File: src/rtl/cpu_icache_if.sv
// Lookup and memory-bus signals between the instruction cache and its neighbours.
// The master side drives lookups, grant and read data; the cache is the slave.
interface cpu_icache_if #(
    parameter int ADDR_W = 32
);
    logic              rdy;
    logic              en_rx;
    logic              en_ry;
    logic [ADDR_W-1:0] pcx;
    logic [ADDR_W-1:0] pcy;
    logic              hitx;
    logic              hity;
    logic [31:0]       instx;
    logic [31:0]       insty;
    logic              mem_req_out;
    logic              mem_gnt_in;
    logic [ADDR_W-1:0] mem_a_out;
    logic [7:0]        mem_din;

    modport master (
        output rdy, en_rx, en_ry, pcx, pcy, mem_gnt_in, mem_din,
        input  hitx, hity, instx, insty, mem_req_out, mem_a_out
    );

    modport slave (
        input  rdy, en_rx, en_ry, pcx, pcy, mem_gnt_in, mem_din,
        output hitx, hity, instx, insty, mem_req_out, mem_a_out
    );
endinterface

File: src/rtl/cpu_icache.sv
// Direct-mapped, one-word-per-line instruction cache with two combinational lookup
// ports and a byte-serial refill over the shared memory bus (big-endian by address).
module cpu_icache #(
    parameter int ADDR_W  = 32,
    parameter int INDEX_W = 6
) (
    input  logic         clk,
    input  logic         rst,
    cpu_icache_if.slave  bus
);
    localparam int LINES = 1 << INDEX_W;
    localparam int TAG_W = ADDR_W - INDEX_W - 2;

    typedef enum logic [1:0] {IDLE, REQ, READ} state_t;

    state_t            state, state_nxt;
    logic [LINES-1:0]  valid;
    logic [TAG_W-1:0]  tag_mem  [LINES];
    logic [31:0]       data_mem [LINES];

    logic [ADDR_W-1:0] fill_addr;
    logic [2:0]        k;
    logic [31:0]       buffer;
    logic              fill_ld, fill_sel_y, fill_done;
    logic              req, hitx, hity;
    logic [ADDR_W-1:0] addr;

    logic [INDEX_W-1:0] idx_x, idx_y, fill_idx;
    logic [TAG_W-1:0]   tag_x, tag_y, fill_tag;
    logic               unused_low_bits;

    assign idx_x    = bus.pcx[INDEX_W+1:2];
    assign tag_x    = bus.pcx[ADDR_W-1:INDEX_W+2];
    assign idx_y    = bus.pcy[INDEX_W+1:2];
    assign tag_y    = bus.pcy[ADDR_W-1:INDEX_W+2];
    assign fill_idx = fill_addr[INDEX_W+1:2];
    assign fill_tag = fill_addr[ADDR_W-1:INDEX_W+2];
    assign unused_low_bits = ^{bus.pcx[1:0], bus.pcy[1:0]};

    // Zero-latency lookups; they stay live while a fill is in flight.
    assign hitx = bus.en_rx & valid[idx_x] & (tag_mem[idx_x] == tag_x);
    assign hity = bus.en_ry & valid[idx_y] & (tag_mem[idx_y] == tag_y);

    assign bus.hitx        = hitx;
    assign bus.hity        = hity;
    assign bus.instx       = hitx ? data_mem[idx_x] : 32'd0;
    assign bus.insty       = hity ? data_mem[idx_y] : 32'd0;
    assign bus.mem_req_out = req;
    assign bus.mem_a_out   = addr;

    always_comb begin
        state_nxt  = state;
        fill_ld    = 1'b0;
        fill_sel_y = 1'b0;
        fill_done  = 1'b0;
        req        = 1'b0;
        addr       = '0;
        case (state)
            IDLE: begin
                if (bus.en_rx && !hitx) begin
                    fill_ld   = 1'b1;
                    state_nxt = REQ;
                end else if (bus.en_ry && !hity) begin
                    fill_ld    = 1'b1;
                    fill_sel_y = 1'b1;
                    state_nxt  = REQ;
                end
            end
            REQ: begin
                req = 1'b1;
                if (bus.mem_gnt_in) state_nxt = READ;
            end
            READ: begin
                req = 1'b1;
                // k=0..3 drive byte addresses; k=4 only captures the last byte.
                if (k != 3'd4) begin
                    addr = fill_addr + ADDR_W'(k);
                end else begin
                    fill_done = 1'b1;
                    state_nxt = IDLE;
                end
            end
            default: state_nxt = IDLE;
        endcase
    end

    always_ff @(posedge clk) begin
        if (!rst) begin
            state <= IDLE;
            valid <= '0;
            k     <= '0;
        end else if (bus.rdy) begin
            state <= state_nxt;
            if (state == REQ)
                k <= '0;
            else if (state == READ)
                k <= k + 3'd1;
            if (fill_done)
                valid[fill_idx] <= 1'b1;
        end
    end

    // Line storage and refill buffer carry no reset; valid bits gate their use.
    always_ff @(posedge clk) begin
        if (bus.rdy) begin
            if (fill_ld)
                fill_addr <= fill_sel_y ? {bus.pcy[ADDR_W-1:2], 2'b00}
                                        : {bus.pcx[ADDR_W-1:2], 2'b00};
            if (state == READ) begin
                case (k)
                    3'd1: buffer[31:24] <= bus.mem_din;
                    3'd2: buffer[23:16] <= bus.mem_din;
                    3'd3: buffer[15:8]  <= bus.mem_din;
                    default: ;
                endcase
            end
            if (fill_done) begin
                tag_mem[fill_idx]  <= fill_tag;
                data_mem[fill_idx] <= {buffer[31:8], bus.mem_din};
            end
        end
    end
endmodule
File: src/flat_wrapper.sv
// flat-port wrapper written by rule: the top's interface ports become plain ports
module cpu_icache_flat 
#(
    parameter int ADDR_W  = 32,
    parameter int INDEX_W = 6
)
  (clk, rst, bus_rdy, bus_en_rx, bus_en_ry, bus_pcx, bus_pcy, bus_mem_gnt_in, bus_mem_din, bus_hitx, bus_hity, bus_instx, bus_insty, bus_mem_req_out, bus_mem_a_out);
  cpu_icache_if #(.ADDR_W(ADDR_W)) bus_i ();
  input  logic clk;
  input  logic rst;
  input wire logic [$bits(bus_i.rdy)-1:0] bus_rdy;
  input wire logic [$bits(bus_i.en_rx)-1:0] bus_en_rx;
  input wire logic [$bits(bus_i.en_ry)-1:0] bus_en_ry;
  input wire logic [$bits(bus_i.pcx)-1:0] bus_pcx;
  input wire logic [$bits(bus_i.pcy)-1:0] bus_pcy;
  input wire logic [$bits(bus_i.mem_gnt_in)-1:0] bus_mem_gnt_in;
  input wire logic [$bits(bus_i.mem_din)-1:0] bus_mem_din;
  output wire logic [$bits(bus_i.hitx)-1:0] bus_hitx;
  output wire logic [$bits(bus_i.hity)-1:0] bus_hity;
  output wire logic [$bits(bus_i.instx)-1:0] bus_instx;
  output wire logic [$bits(bus_i.insty)-1:0] bus_insty;
  output wire logic [$bits(bus_i.mem_req_out)-1:0] bus_mem_req_out;
  output wire logic [$bits(bus_i.mem_a_out)-1:0] bus_mem_a_out;
  assign bus_i.rdy = bus_rdy;
  assign bus_i.en_rx = bus_en_rx;
  assign bus_i.en_ry = bus_en_ry;
  assign bus_i.pcx = bus_pcx;
  assign bus_i.pcy = bus_pcy;
  assign bus_i.mem_gnt_in = bus_mem_gnt_in;
  assign bus_i.mem_din = bus_mem_din;
  assign bus_hitx = bus_i.hitx;
  assign bus_hity = bus_i.hity;
  assign bus_instx = bus_i.instx;
  assign bus_insty = bus_i.insty;
  assign bus_mem_req_out = bus_i.mem_req_out;
  assign bus_mem_a_out = bus_i.mem_a_out;
  cpu_icache #(.ADDR_W(ADDR_W), .INDEX_W(INDEX_W)) u_core (.clk(clk), .rst(rst), .bus(bus_i));
endmodule
File: config.mk
export PLATFORM = ihp-sg13g2
export DESIGN_NAME = cpu_icache_flat
export DESIGN_NICKNAME = d
export VERILOG_FILES = /design/src/rtl/cpu_icache_if.sv /design/src/rtl/cpu_icache.sv /design/src/flat_wrapper.sv
export SDC_FILE = /design/constraint.sdc
export NUM_CORES = 2
export LEC_CHECK = 0
export BUFFER_PORTS_ARGS = -buffer_cell sg13g2_buf_2
export CELL_PAD_IN_SITES_DETAIL_PLACEMENT = 0
export CELL_PAD_IN_SITES_GLOBAL_PLACEMENT = 1
export CORE_MARGIN = 24
export CORE_UTILIZATION = 60
export CTS_BUF_LIST = sg13g2_buf_8
export CTS_CLUSTER_DIAMETER = 80
export DETAILED_ROUTE_END_ITERATION = 7
export PLACE_DENSITY = 0.95
export SLEW_MARGIN = 15
export SYNTH_ARGS = -nofsm -noshare
export SYNTH_HDL_FRONTEND = slang
export SYNTH_SLANG_ARGS = --single-unit
File: constraint.sdc
create_clock -name clk -period 9.85 [get_ports clk]
set_input_delay 1.97 -clock clk [delete_from_list [all_inputs] [get_ports clk]]
set_output_delay 1.97 -clock clk [all_outputs]
set_load 0.01 [all_outputs]
==> flow_summary.json <==
{
  "netlist_area_um2": 365000,
  "avgSynthCellArea_um2": 26.8,
  "dp.cells": 18000,
  "cp_top_family": "buffers and inverters",
  "drc_errors": 0,
  "power_leakage_nw": 14800,
  "ys_seq_area_share_pct": 49.8,
  "cts_max_path_buffers": 5,
  "antenna_found_initial": 15,
  "clkTransAtPathRegs_ns": 0.03,
  "start_kind": "input pin",
  "p_sw_mw": 5.48,
  "status": "complete, but fails checks",
  "grt-ovfl-total": 0,
  "drv_cap": 0,
  "vias_per_cell": 7.41,
  "slew_viol_final": 0,
  "netSwitchingFraction_pct": 17.0,
  "hp-class": "flop to flop",
  "hpwl_um": 754000,
  "route.metal4.wl_um": 82600,
  "antenna_left": 0,
  "post-cts-setup-buffer-count": 0,
  "ys.flop_type": "dfrbpq_1",
  "core_um2": 604000,
  "slew-limit-headroom_pct": 37.7,
  "skew_ns": 0.0216,
  "hold_viol_final": 0,
  "cp_max_fo": 8,
  "yosysMostFrequentCell": "dfrbpq_1",
  "drt_iter0_drc": 12700,
  "port_buffers": 172,
  "post_drt_wl_per_cell_um": 52.6,
  "rsz0062_at_grt": "false",
  "synth_common_cells": "dfrbpq_1, mux2_1, mux4_1, buf_1, nand2_1",
  "arrival_ns": 6.62,
  "grt_max_degree": 17,
  "pwr-share-clk_pct": 29.4,
  "die_area_um2": 685000,
  "num_vias": 139000,
  "power.density_nw_per_um2": 79.0,
  "cts_resized": 0,
  "grt_pass1_wl_um": 1340000,
  "wl_metal2_um": 446000,
  "gp_congestion": 0.601,
  "slowest_delay_ns": 0.38,
  "cp_data_required_time_ns": 7.88,
  "cts_sinks": 3707,
  "wirelength_um": 986000,
  "synth.area.top_cells": "dfrbpq_1, mux4_1, mux2_1",
  "fmax_mhz": 116,
  "fin_nets": 18700,
  "violations": "fanout limit",
  "cts_buffers": 665,
  "cpMostUsedCell": "buf_1",
  "ios": 177,
  "drive_gt1_share_pct": 5.15,
  "yosys_warnings": 1,
  "regArea_um2": 182000,
  "first_global_vias": 136000,
  "n_tap_cell": 0,
  "fin_cells": 18700,
  "syn2layout_area_growth_pct": 12.1,
  "fin_area_um2": 409000,
  "final.fill_count": 25400,
  "fin_crit_sh_pct": 87.2,
  "h-tree-depth": 7,
  "hold_buffers": 0,
  "yosysTopAreaCell": "dfrbpq_1",
  "first_pass_iters": 6,
  "fin_ws_ns": 1.26,
  "synthCells": 13600,
  "wl_metal3_um": 446000,
  "path_buf_inv": 14,
  "ys_seq_elements": 3707,
  "r2r_slack_ns": 5.25,
  "synth_top_area_share_pct": 49.8,
  "tns_ns": 0,
  "crit_type": "input pin to output pin",
  "setup_viol": 0,
  "power_frac_seq_pct": 63.2,
  "dpl_cell_area_um2": 392000,
  "slowest_stage": "mux4_1",
  "cts_root_buf": "buf_8",
  "grt_use_total_pct": 17.9,
  "yosysUniqueCellTypes": 38,
  "finalCriticalPeriod_ns": 8.59,
  "fp.dieW_um": 827,
  "vdd_drop_max_uv": 1820,
  "intPower_mw": 26.8,
  "worst_pin_slew_ns": 1.56,
  "end_kind": "output pin",
  "multi_input_area_um2": 166000,
  "cp_cell_sequence": "buf_2, buf_1, buf_1, buf_1, buf_1, buf_1, buf_1, buf_1, buf_1, buf_1, buf_1, buf_1, buf_1, mux4_1, mux4_1, mux4_1, nor2b_1, buf_2",
  "rows": 205,
  "tritoncts": "done",
  "pre_cts_slack_ns": 1.27,
  "insertion_delay_ns": 0.65,
  "die_y_um": 827,
  "share_comb_of_total_power_pct": 7.3,
  "drv_fanout": 7,
  "initial_core_util_pct": 60.4
}
==> state kept, by name (all words and copies together), names as in the netlist <==
register / flops
u_core.valid: 64
u_core.tag_mem: 1536
u_core.fill_addr: 30
u_core.buffer: 24
u_core.data_mem: 2048
u_core.state: 2
u_core.k: 3
==> cell type report <==
cell class / count / share of cell area, %
flip-flops and latches: 3707 / 44.4
diodes: 18 / 0.0240
inverters: 44 / 0.0622
multi-input cells: 8204 / 40.5
clock buffers: 710 / 4.10
clock inverters: 19 / 0.0315
repair buffers: 2319 / 4.23
tie cells: 3707 / 6.58
==> power by group through the flow <==
stage / Clock (mW) / Sequential (mW) / Combinational, mW
floorplan: 0 / 20.6 / 1.80
global placement: 0 / 20.6 / 2.27
detailed placement: 0 / 20.6 / 2.28
CTS: 9.34 / 20.4 / 2.28
global route: 9.91 / 20.4 / 2.45
finish: 9.51 / 20.4 / 2.37
==> placed cells by master, fill, tap and decap left out, types with 6 or more instances in the layout <==
cell type	count
o21ai_1	515
or2_1	21
nand4_1	48
nor3_1	64
buf_1	2096
nor2_2	10
a21oi_1	190
mux2_1	3625
nor4_1	40
a221oi_1	85
buf_2	216
and2_1	76
dfrbpq_1	3707
xor2_1	28
and3_1	14
nand3_1	84
a22oi_1	127
inv_1	49
a21o_1	18
mux4_1	2005
nor2b_1	142
or3_1	6
nand2b_1	173
antennanp	18
xnor2_1	37
inv_2	10
buf_8	712
nand2_1	568
nor2_1	285
tiehi	3707
or4_1	21
and4_1	16
==> final timing paths <==
kind | startpoint | end | depth (start not counted)
worst min register to register | u_core.valid[12] | u_core.valid[12] | 2
worst min-delay path | u_core.valid[12] | u_core.valid[12] | 2
worst max-delay path | bus_pcx[2] | bus_instx[24] | 18
worst max register to register | u_core.tag_mem[26][4] | u_core.fill_addr[23] | 13
==> worst register-to-register path, stage by stage, from the launching register on <==
cell and delay [ns]:
dfrbpq_1 0.20, mux4_1 0.26, nor2_1 0.07, or4_1 0.10, nand4_1 0.13, a221oi_1 0.64
xnor2_1 0.17, nor4_1 0.18, nand4_1 0.17, or4_1 0.65, a22oi_1 0.89, nor2_2 0.53
buf_1 0.30, mux2_1 0.19
==> cells by family (layout without fill, tap and decap cells) <==
| group | Yosys count | after routing | synth area share, % |
|---|---|---|---|
| multiplexers | 5630 | 5630 | 39.0 |
| flip-flops | 3707 | 3707 | 49.8 |
| buffers and inverters | 1711 | 3092 | 4.77 |
| AND/OR/NAND/NOR | 1574 | 1574 | 3.63 |
| AO/OA/AOI/OAI | 935 | 935 | 2.53 |
| XOR/XNOR | 65 | 65 | 0.259 |
| other | 1 | 3725 | 0.00199 |
==> per-layer routing <==
layer	up-vias	part of all wire [%]	track usage, %
Metal1	63300	-	-
Metal2	67900	45	40.1
Metal4	456	8.4	2.37
Metal3	7255	45	29.7
Metal5	-	1.2	0.523
==> per-stage QoR <==
stage               utilization, %  total power, mW  hold slack, ns
detailed placement            64.9             22.9           0.287
floorplan                        -             22.4           0.270
finish                        67.7             32.3           0.296
CTS                           67.7             32.0           0.296
global placement              64.9             22.9           0.281
global route                  67.7             32.8           0.309
Power figures use the tool's default switching activity.
